File: src/rtl/mem_arbiter.sv
// rtl/mem_arbiter.sv - two-port arbiter serializing requester A/B accesses onto one data memory
// Define MEM_ARB_FIXED_PRIO_EN to make port A always win simultaneous requests (default: round-robin).
module mem_arbiter #(
    parameter int DATA_W = 64,
    parameter int ADDR_W = 64,
    parameter int DEPTH  = 16
) (
    input  logic              CLK,
    input  logic              RST_N,
    input  logic              REQ_A,
    input  logic              REQ_B,
    input  logic              WE_A,
    input  logic              WE_B,
    input  logic [ADDR_W-1:0] ADDR_A,
    input  logic [ADDR_W-1:0] ADDR_B,
    input  logic [DATA_W-1:0] WDATA_A,
    input  logic [DATA_W-1:0] WDATA_B,
    output logic              ACK_A,
    output logic              ACK_B,
    output logic [DATA_W-1:0] RDATA_A,
    output logic [DATA_W-1:0] RDATA_B,
    output logic              ERR_A,
    output logic              ERR_B,
    output logic              MEM_READ,
    output logic              MEM_WRITE,
    output logic [ADDR_W-1:0] MEM_ADDR_OUT,
    output logic [DATA_W-1:0] MEM_WDATA,
    input  logic [DATA_W-1:0] MEM_RDATA
);

    typedef enum logic [1:0] {
        IDLE   = 2'd0,
        ACCESS = 2'd1,
        DONE   = 2'd2
    } state_t;

    state_t            state;
    state_t            state_next;

    logic              any_req;
    logic              grant_b;
    logic              sel_b;
    logic              lat_we;
    logic [ADDR_W-1:0] lat_addr;
    logic [DATA_W-1:0] lat_wdata;
    logic              in_range;

    assign any_req  = REQ_A | REQ_B;
    assign in_range = (lat_addr < ADDR_W'(DEPTH));

`ifdef MEM_ARB_FIXED_PRIO_EN
    assign grant_b = ~REQ_A;
`else
    logic last_b;

    // B wins only when A is idle or A was the port served last
    assign grant_b = REQ_B & (~REQ_A | ~last_b);

    always_ff @(posedge CLK) begin
        if (!RST_N) begin
            last_b <= 1'b1;
        end else if (state == IDLE && any_req) begin
            last_b <= grant_b;
        end
    end
`endif

    always_ff @(posedge CLK) begin
        if (!RST_N) begin
            state <= IDLE;
        end else begin
            state <= state_next;
        end
    end

    always_comb begin
        state_next = state;
        case (state)
            IDLE:    if (any_req) state_next = ACCESS;
            ACCESS:  state_next = DONE;
            DONE:    state_next = IDLE;
            default: state_next = IDLE;
        endcase
    end

    always_ff @(posedge CLK) begin
        if (!RST_N) begin
            sel_b     <= 1'b0;
            lat_we    <= 1'b0;
            lat_addr  <= '0;
            lat_wdata <= '0;
        end else if (state == IDLE && any_req) begin
            sel_b     <= grant_b;
            lat_we    <= grant_b ? WE_B    : WE_A;
            lat_addr  <= grant_b ? ADDR_B  : ADDR_A;
            lat_wdata <= grant_b ? WDATA_B : WDATA_A;
        end
    end

    // Memory port is live only during ACCESS; an out-of-range address gets no strobe
    always_comb begin
        MEM_READ     = 1'b0;
        MEM_WRITE    = 1'b0;
        MEM_ADDR_OUT = '0;
        MEM_WDATA    = '0;
        if (state == ACCESS) begin
            MEM_ADDR_OUT = lat_addr;
            MEM_WDATA    = lat_wdata;
            if (in_range) begin
                MEM_WRITE = lat_we;
                MEM_READ  = ~lat_we;
            end
        end
    end

    // ACK/ERR register at the edge ending DONE, so a reset in DONE suppresses the ACK
    always_ff @(posedge CLK) begin
        if (!RST_N) begin
            ACK_A   <= 1'b0;
            ACK_B   <= 1'b0;
            ERR_A   <= 1'b0;
            ERR_B   <= 1'b0;
            RDATA_A <= '0;
            RDATA_B <= '0;
        end else begin
            ACK_A <= (state == DONE) & ~sel_b;
            ACK_B <= (state == DONE) &  sel_b;
            ERR_A <= (state == DONE) & ~sel_b & ~in_range;
            ERR_B <= (state == DONE) &  sel_b & ~in_range;
            if (state == ACCESS && (!lat_we || !in_range)) begin
                if (sel_b) begin
                    RDATA_B <= in_range ? MEM_RDATA : '0;
                end else begin
                    RDATA_A <= in_range ? MEM_RDATA : '0;
                end
            end
        end
    end

endmodule

File: config.mk
export PLATFORM = ihp-sg13g2
export DESIGN_NAME = mem_arbiter
export DESIGN_NICKNAME = d
export VERILOG_FILES = /design/src/rtl/mem_arbiter.sv
export SDC_FILE = /design/constraint.sdc
export NUM_CORES = 1
export LEC_CHECK = 0
export BUFFER_PORTS_ARGS = -buffer_cell sg13g2_buf_2
export CAP_MARGIN = 20
export CORE_UTILIZATION = 48
export CTS_BUF_LIST = sg13g2_buf_16
export DETAILED_ROUTE_END_ITERATION = 8
export GPL_TIMING_DRIVEN = 0
export PLACE_DENSITY = 0.8
export SLEW_MARGIN = 20
export SYNTH_ARGS = -nofsm -noshare
export SYNTH_HDL_FRONTEND = slang
export SYNTH_SLANG_ARGS = --single-unit
export TNS_END_PERCENT = 10
File: constraint.sdc
create_clock -name CLK -period 2.77 [get_ports CLK]
set_input_delay 0.4155 -clock CLK [delete_from_list [all_inputs] [get_ports CLK]]
set_output_delay 0.4155 -clock CLK [all_outputs]
set_load 0.005 [all_outputs]
# After elaboration in Yosys (flattened, before gate mapping)
# Cells that the tools add are included.
totals:
  regBits: 265
  in_bits: 326
  out_inout_bits: 262
  elab_cells: 48
classes:
  magnitude_cmp: 1
  n_eq_ne: 3
  muxes: 12
  bitwise_logic: 12
  reduce_logical: 8
ops:
  columns: ["operator", "count"]
  rows:
  - ["$mux 64", 5]
  - ["$lt 64x5->1 const B", 1]
  - ["$and 1x1->1", 5]
  - ["$mux 1", 5]
  - ["$not 1->1", 5]
  - ["$pmux 2 s2", 1]
  - ["$reduce_and 2->1", 2]
  - ["$eq 2x1->1 const B", 1]
  - ["$eq 2x2->1 const B", 1]
  - ["$logic_and 1x1->1", 2]
  - ["$logic_not 1->1", 2]
  - ["$logic_not 2->1", 1]
  - ["$mux 2", 1]
  - ["$ne 2x2->1 const B", 1]
  - ["$or 1x1->1", 2]
  - ["$logic_or 1x1->1", 1]

# Longest topological paths before layout
# Gate-level depths: netlist (run 1).
depth:
  ltp_word: 5
  ltp_mapped: 8

# Least setup slack after synthesis (run 1)
# Ideal clock, no wire load.
synth_path:
  path_type: "register to output"
  start: "reg lat_addr[19]"
  end: "out MEM_READ"
  t_arrival_ns: 1.008
  path_slack_ns: 1.346
  stages_incl_launch_ff: 8
  n_path_buf: 2
  cell_sequence: "dfrbpq_1 > or4_2 > nor3_1 > nand3_1 > buf_4 > buf_16 > nor2_2 > and3_1"
synth_between:
  elab_chain_cells: 3
synth_rtl:
  columns: ["item", "line", "text"]
  rows:
  - ["start: declaration", "44", "logic [ADDR_W-1:0] lat_addr;"]
  - ["start signal: assignment", "95", "lat_addr <= grant_b ? ADDR_B : ADDR_A;"]
  - ["$lt 64x5->1", "49", "assign in_range = (lat_addr < ADDR_W'(DEPTH));"]
  - ["$mux 1", "109", "if (in_range) begin"]
  - ["$mux 1", "106", "if (state == ACCESS) begin"]
  - ["end: declaration", "24", "output logic MEM_READ,"]
# Every way passes these cells.

# Worst setup path after layout (run 1)
layout_path:
  start: "reg lat_addr[8]"
  end: "out MEM_WRITE"
layout_between:
  elab_chain_cells: 3
layout_rtl:
  columns: ["item", "line", "text"]
  rows:
  - ["$lt 64x5->1", "49", null]
  - ["$mux 1", "109", null]
  - ["$mux 1", "106", null]
  - ["end: declaration", "25", "output logic MEM_WRITE,"]
# Every way passes these cells.

==> flow_summary.toml, run 1 <==
[outcome]
outcome = "completed"

[job]
cap_violations = 0

[cells_and_area]
n_antenna_cell = 0
fillCellCount = 2628
syn_to_final_growth_pct = 37.4
fin_util_pct = 67.5
drive_gt1_share_pct = 32.9
final_nets = 2655

[detailed_routing]
wl_per_cell_um = 33.0
num_vias = 12600
drt_iter0_drc = 598
dr.pass1.iters = 4
final_antenna_net_count = 0
viasPerCell = 5.38
drt-total-wl_mm = 77.1
drc_errors = 0

[synth]
synth.area.top_cells = "dfrbpq_1, mux2_1, and2_1, buf_16, nor3_2"
syn_inst = 1328
yosys_warnings = 1
yosysTopAreaCell = "dfrbpq_1"
netlist_area_mm2 = 0.0275
yosysSeqAreaShare_pct = 47.3
syn_area_per_cell_um2 = 20.7
ys.flop_type = "dfrbpq_1"
synth_most_common_cell = "and2_1"
synth_top_area_share_pct = 47.3
synth_common_cells = "and2_1, mux2_1, dfrbpq_1"
ys_ff_latch = 265
ys_types = 32

[sta]
worst_slew_margin_rel_pct = 76.6
tightest_slew_ns = 0.587
finalCritPeriodShare_pct = 91.8
drv_fanout = 0
holdWs_ns = 0.292
rsz0062_at_grt = "no"
setup_tns_ns = 0
setup_violations = 0
maxSlewViolCount = 0
finalHoldViolCount = 0
setup_slack_ns = 0.226
finalCriticalPeriod_ns = 2.54
max_freq_mhz = 393
fin_worst_skew_ns = 0.00724

[setup_path]
critPathArrivalTime_ns = 2.13
r2r-start = "lat_addr[8]"
worst_r2r_path_depth = 9
crit_path_end_kind = "output port"
critPathKind = "register to output port"
timing.rr.end = "RDATA_B[10]"
endpoint = "MEM_WRITE"
required_ns = 2.35
critPathLaunch = "lat_addr[8]"
crit_fanout = 8
reg2reg_slack_ns = 0.43
cp-start-kind = "register"

[floorplan]
taps = 0
row_count = 62
die_h_um = 274
die_width_um = 274
initial_core_util_pct = 49.1
io_pins = 588
core_area_mm2 = 0.0559
dieArea_mm2 = 0.0752

[placed_design]
portBuffers = 586
gp_congestion = 0.638
hpwl_mm = 64.8
dp_slack_ns = 0.415

[grt]
grt_overflow = 0
grt_pass1_wl_mm = 110
antenna_found_initial = 0
grt_util_all_layers_pct = 12.9
first_global_vias = 13600
grt_max_degree = 11

[clock_tree]
cts_max_level = 3
clk_latency_ns = 0.26
cts_tree = "done"
cts_root_buf = "buf_16"
ctsResizeCount = 0
clock_tree.buffer_depth = 3
clk_pin_slew_worst_paths_ns = 0.02
cts_setup_buffers = 0
cts_hold_buf = 0
cts.sinks = 265
cts_buffers = 43

[power_and_ir_drop]
power_mw = 10.6
powerDensity_mw_per_mm2 = 281
peakVddDrop_uv = 8900
p_leak_nw = 1440

[worst_hold_path]
worstHoldPathType = "register to register"
[worst min path at each step]
stage | from | cells after the start | slack [ns] | end
2_1_floorplan | sel_b | 1 | 0.25 | ACK_A
3_3_place_gp | sel_b | 1 | 0.27 | ACK_A
3_5_place_dp | sel_b | 1 | 0.28 | ACK_A
4_1_cts | sel_b | 1 | 0.29 | ACK_A
5_1_grt | sel_b | 1 | 0.32 | ACK_A
6_report | sel_b | 1 | 0.29 | ACK_A
[sequential cells by signal (all words and copies together) (netlist names)]
name	flops
ACK_A	1
ACK_B	1
ERR_A	1
ERR_B	1
RDATA_A	64
RDATA_B	64
last_b	1
lat_addr	64
lat_wdata	64
lat_we	1
sel_b	1
state	2
[routing by layer]
layer / track usage [%] / wire length, um / up-vias
Metal1: - / - / 6432
Metal2: 32.7 / 42100 / 5898
Metal3: 20.1 / 33400 / 236
Metal4: 0.102 / 1670 / 0
Metal5: 0 / 0 / -
[worst max-delay path: stages (launching register included)]
cell	delay [ns]
dfrbpq_1	0.19
nor4_2	0.25
and4_1	0.23
nand4_1	0.13
buf_4	0.12
buf_16	0.08
buf_1	0.36
nor2_2	0.24
and3_1	0.18
buf_2	0.09
[metrics by stage]
stage / instance area [um^2] / std cells
detailed placement: 35400 / 2278
CTS: 37700 / 2329
finish: 37700 / 2335
global route: 37700 / 2335
global placement: 34700 / 2178
floorplan: 29400 / 1592
[cells in the final DEF, fill, tap and decap left out, types with 2 or more instances in the layout]
cell	n
and2_1	391
mux2_2	5
nor2b_1	3
nor3_2	64
tiehi	265
or4_2	2
buf_1	166
inv_1	4
buf_16	76
buf_2	608
nor3_1	2
nor2_1	3
and3_1	2
nor4_1	8
buf_4	4
dfrbpq_1	265
nand2_1	67
mux2_1	381
nand3_1	2
nor4_2	5
[cell type report]
cell class / instances / area, um^2 / area share (%)
tie cells: 265 / 1920 / 5.10
multi-input cells: 947 / 12600 / 33.3
plain buffers: 112 / 1870 / 4.96
inverters: 3 / 16.3 / 0.0433
repair buffers: 692 / 6090 / 16.1
clock inverters: 1 / 5.44 / 0.0144
flip-flops and latches: 265 / 13000 / 34.4
clock buffers: 50 / 2270 / 6.01
[kinds of logic (layout without fill, tap and decap cells)]
family          after synthesis  count (layout)  synth area share [%]
compound gates                4               4                 0.172
buf+inv                     115             858                  6.88
flops                       265             265                  47.3
mux                         386             386                  25.5
other cells                   1             265                0.0264
simple gates                557             557                  20.1
[power breakdown]
| part | switching [mW] | total (mW) | internal [mW] |
|---|---|---|---|
| registers | 0.0732 | 5.48 | 5.41 |
| clock network | 1.22 | 3.84 | 2.62 |
| logic | 0.561 | 1.28 | 0.724 |
| total | 1.85 | 10.6 | 8.76 |
(Power assumes the default switching activity.)
==> inputs of run 2 (changes only) <==
--- a/config.mk
+++ b/config.mk
@@ -7,6 +7,7 @@
 export LEC_CHECK = 0
 export BUFFER_PORTS_ARGS = -buffer_cell sg13g2_buf_2
 export CAP_MARGIN = 20
+export CORE_MARGIN = 20
 export CORE_UTILIZATION = 48
 export CTS_BUF_LIST = sg13g2_buf_16
 export DETAILED_ROUTE_END_ITERATION = 8
==> run 2 against run 1 <==
  * Hold slack worse by 0.0096 ns
  * Routed wire length up 1.4%
  * Clock-buffer cell count unchanged
  * Largest cell class unchanged
  * Via count down 0.16%
==> flow_summary.toml, run 2 (same netlist as run 1, synthesis figures left out) <==
[sta]
max_freq_mhz = 398
finalHoldViolCount = 0
rsz0062_at_grt = "no"
finalCriticalPeriod_ns = 2.51
setup_tns_ns = 0
worst_slew_margin_rel_pct = 75.4
finalCritPeriodShare_pct = 90.7
setup_violations = 0
drv_fanout = 0
fin_worst_skew_ns = 0.00971
maxSlewViolCount = 0
tightest_slew_ns = 0.618
holdWs_ns = 0.282

[detailed_routing]
num_vias = 12500
dr.pass1.iters = 5
drt_iter0_drc = 659
viasPerCell = 5.37
wl_per_cell_um = 33.5
drt-total-wl_mm = 78.2
final_antenna_net_count = 0
drc_errors = 0

[grt]
antenna_found_initial = 0
first_global_vias = 13400
grt_util_all_layers_pct = 12.6
grt_max_degree = 11
grt_pass1_wl_mm = 109
grt_overflow = 0

[power_and_ir_drop]
power_mw = 10.6
peakVddDrop_uv = 8660
p_leak_nw = 1440
powerDensity_mw_per_mm2 = 281

[setup_path]
max_stage_delay_ns = 0.37
path_cells = "or4_1 > nor3_1 > nand3_1 > buf_4 > buf_16 > buf_1 > nor2_2 > and3_1 > buf_2"
critPathArrivalTime_ns = 2.10
required_ns = 2.35
crit_buf_inv = 4
crit_fanout = 8
critPathLaunch = "lat_addr[4]"
r2r-start = "lat_addr[8]"
critPathKind = "register to output port"
cp-start-kind = "register"
critPathTopFamily = "simple AND/OR/NAND/NOR gates"
crit_path_end_kind = "output port"
crit_slowest_cell = "buf_1"

[placed_design]
hpwl_mm = 66.0
portBuffers = 586
placedCellCount = 2279
gp_congestion = 0.602

[floorplan]
taps = 0
die_h_um = 279
initial_core_util_pct = 49.1
row_count = 62
core_area_mm2 = 0.0559
dieArea_mm2 = 0.0779
die_width_um = 279
io_pins = 588

[clock_tree]
cts_max_level = 3
clk_latency_ns = 0.27
ctsResizeCount = 0
clock_tree.buffer_depth = 3
clk_pin_slew_worst_paths_ns = 0.02
cts_tree = "done"
cts_setup_buffers = 0
cts.sinks = 265
cts_root_buf = "buf_16"
cts_hold_buf = 0
cts_buffers = 43

[cells_and_area]
final_nets = 2655
layout.cells.non_filler = 2335
final_common_cell = "buf_2"
n_antenna_cell = 0
syn_to_final_growth_pct = 37.4
drive_gt1_share_pct = 32.9
layout_common_cells = "buf_2, and2_1, mux2_1, dfrbpq_1, tiehi"
fin_util_pct = 67.5
fillCellCount = 2634

[worst_hold_path]
hp-start = "sel_b"
worstHoldPathType = "register to register"

[job]
cap_violations = 0

[outcome]
outcome = "completed"
-- run 2: final cells by class --
type | instances | area (um^2) | share of cell area, %
Sequential cell | 265 | 13000 | 34.4
Multi-Input combinational cell | 947 | 12600 | 33.3
Timing Repair Buffer | 692 | 6090 | 16.1
Clock buffer | 50 | 2270 | 6.01
Tie cell | 265 | 1920 | 5.10
Buffer | 112 | 1870 | 4.96
Inverter | 3 | 16.3 | 0.0433
Clock inverter | 1 | 5.44 | 0.0144
-- run 2: path summary, 6_finish.rpt --
check | end | slack, ns | cells past startpoint
max | MEM_READ | 0.26 | 9
min | ACK_A | 0.28 | 1
max reg2reg | RDATA_B[22] | 0.46 | 9
min reg2reg | ACK_A | 0.28 | 1
-- run 2: power by group --
| part | switching (mW) | internal (mW) | total, mW |
|---|---|---|---|
| Sequential | 0.0727 | 5.41 | 5.48 |
| Combinational | 0.558 | 0.724 | 1.28 |
| Clock | 1.22 | 2.62 | 3.85 |
-- run 2: metal layers --
layer   GRT usage, %  share of wire, %  vias up  routed length [um]
Metal5             0                 0        -                   0
Metal4         0.194               1.8        0                1380
Metal3          19.9                44      188               34600
Metal2          31.5                54     5916               42200
Metal1             -                 -     6442                   -
-- run 2: through the flow --
step,setup slack (ns),instance area [um^2]
2_1_floorplan,1.35,29400
3_3_place_gp,0.993,34700
3_5_place_dp,0.447,35400
4_1_cts,0.171,37700
5_1_grt,0.0594,37700
6_report,0.257,37700
==> inputs of run 3 (changes only) <==
--- a/config.mk
+++ b/config.mk
@@ -7,12 +7,14 @@
 export LEC_CHECK = 0
 export BUFFER_PORTS_ARGS = -buffer_cell sg13g2_buf_2
 export CAP_MARGIN = 20
+export CELL_PAD_IN_SITES_DETAIL_PLACEMENT = 0
+export CELL_PAD_IN_SITES_GLOBAL_PLACEMENT = 1
+export CORE_ASPECT_RATIO = 0.8
 export CORE_MARGIN = 20
-export CORE_UTILIZATION = 48
-export CTS_BUF_LIST = sg13g2_buf_16
+export CORE_UTILIZATION = 45
 export DETAILED_ROUTE_END_ITERATION = 8
 export GPL_TIMING_DRIVEN = 0
-export PLACE_DENSITY = 0.8
+export PLACE_DENSITY = 0.92
 export SLEW_MARGIN = 20
 export SYNTH_ARGS = -nofsm -noshare
 export SYNTH_HDL_FRONTEND = slang
==> run 3 against run 2 <==
  * Largest cell class unchanged
  * Highest routed layer unchanged
  * Critical endpoint is now RDATA_B[57]
  * Global-route usage decreased by 0.37 points
  * Clock power decreased by 6.8%
  * Die area increased by 5.9%
==> flow_summary.toml, run 3 (same netlist as run 1, synthesis figures left out) <==
[grt]
grt_max_degree = 11
grt_overflow = 0
grt_pass1_wl_mm = 112
first_global_vias = 13400
grt_util_all_layers_pct = 12.2
antenna_found_initial = 0

[setup_path]
crit_fanout = 8
reg2reg_slack_ns = 0.53
endpoint = "RDATA_B[57]"
worst_r2r_path_depth = 9
required_ns = 2.96
critPathArrivalTime_ns = 2.42
critPathLaunch = "lat_addr[43]"
cp-start-kind = "register"
crit_path_end_kind = "register"
critPathKind = "register to register"
r2r-start = "lat_addr[43]"
timing.rr.end = "RDATA_B[57]"

[placed_design]
placedCellCount = 2283
hpwl_mm = 68.5
gp_congestion = 0.584
portBuffers = 586

[floorplan]
die_width_um = 316
initial_core_util_pct = 46.2
io_pins = 588
dieArea_mm2 = 0.0825
die_h_um = 261
row_count = 57
core_area_mm2 = 0.0595
taps = 0

[clock_tree]
cts.sinks = 265
clk_pin_slew_worst_paths_ns = 0.03
clk_latency_ns = 0.32
cts_hold_buf = 0
cts_max_level = 3
clock_tree.buffer_depth = 3
cts_tree = "done"
cts_root_buf = "buf_8"
cts_buffers = 43
ctsResizeCount = 0
cts_setup_buffers = 0

[power_and_ir_drop]
powerDensity_mw_per_mm2 = 276
peakVddDrop_uv = 5700
p_leak_nw = 1640
power_mw = 10.4

[worst_hold_path]
worstHoldPathType = "register to register"
hp-start = "sel_b"

[cells_and_area]
final_nets = 2655
fillCellCount = 3035
layout.cells.non_filler = 2335
n_antenna_cell = 0
drive_gt1_share_pct = 32.9
final_common_cell = "buf_2"
layout_common_cells = "buf_2, and2_1, mux2_1, dfrbpq_1, tiehi"
syn_to_final_growth_pct = 36.7
fin_util_pct = 63.1

[sta]
finalCritPeriodShare_pct = 80.7
setup_tns_ns = 0
drv_fanout = 0
finalCriticalPeriod_ns = 2.24
finalHoldViolCount = 0
maxSlewViolCount = 0
max_freq_mhz = 447
tightest_slew_ns = 0.469
fin_worst_skew_ns = 0.0137
rsz0062_at_grt = "no"
worst_slew_margin_rel_pct = 81.3
setup_violations = 0

[job]
cap_violations = 0

[detailed_routing]
num_vias = 12500
final_antenna_net_count = 0
drt_iter0_drc = 609
dr.pass1.iters = 5
drt-total-wl_mm = 80.1
wl_per_cell_um = 34.3
drc_errors = 0
viasPerCell = 5.37

[outcome]
outcome = "completed"
-- run 3: cell count changes in the layout (fill, tap and decap cells not counted) --
cell    previous run  this run
buf_8              0         9
buf_16            76        67
-- run 3: area by class of cell --
cell class	instances	area, um^2	share of cell area [%]
sequential	265	13000	34.6
multi-input combinational	947	12600	33.5
timing repair buffer	692	6090	16.2
clock buffer	50	2070	5.52
tie	265	1920	5.12
buffer	112	1870	4.99
inverter	3	16.3	0.0435
clock inverter	1	5.44	0.0145
-- run 3: critical path: stages, from the launching register on --
cell,delay [ns]
dfrbpq_1,0.19
nor4_2,0.22
and4_1,0.23
and4_2,0.22
a21o_2,0.14
buf_16,0.09
buf_1,0.36
buf_16,0.18
buf_1,0.25
mux2_1,0.23
-- run 3: how the worst min path moves through the flow --
stage | endpoint | slack [ns] | cells after the start
finish | ACK_A | 0.28 | 1
detailed placement | ACK_A | 0.27 | 1
global placement | ACK_A | 0.27 | 1
floorplan | ACK_A | 0.25 | 1
global route | ACK_A | 0.30 | 1
CTS | ACK_A | 0.28 | 1
-- run 3: through the flow --
step | setup WS (ns) | instance area [um^2] | hold WS, ns
after floorplan | 1.35 | 29400 | 0.252
after global placement | 0.987 | 34700 | 0.270
after detailed placement | 0.512 | 35500 | 0.269
after CTS | 0.442 | 37500 | 0.277
after global routing | 0.282 | 37500 | 0.302
final | 0.534 | 37500 | 0.280
-- run 3: report_power, final --
group / switching [mW] / internal (mW)
sequential: 0.0749 / 5.41
combinational: 0.556 / 0.721
clock: 1.21 / 2.38
total: 1.84 / 8.51
-- run 3: metal layers --
metal | vias to the layer above | GRT usage [%] | routed length, um
Metal1 | 6427 | - | -
Metal5 | - | 0 | 0
Metal2 | 5865 | 30.1 | 43100
Metal3 | 243 | 19.5 | 34800
Metal4 | 0 | 0.423 | 2180
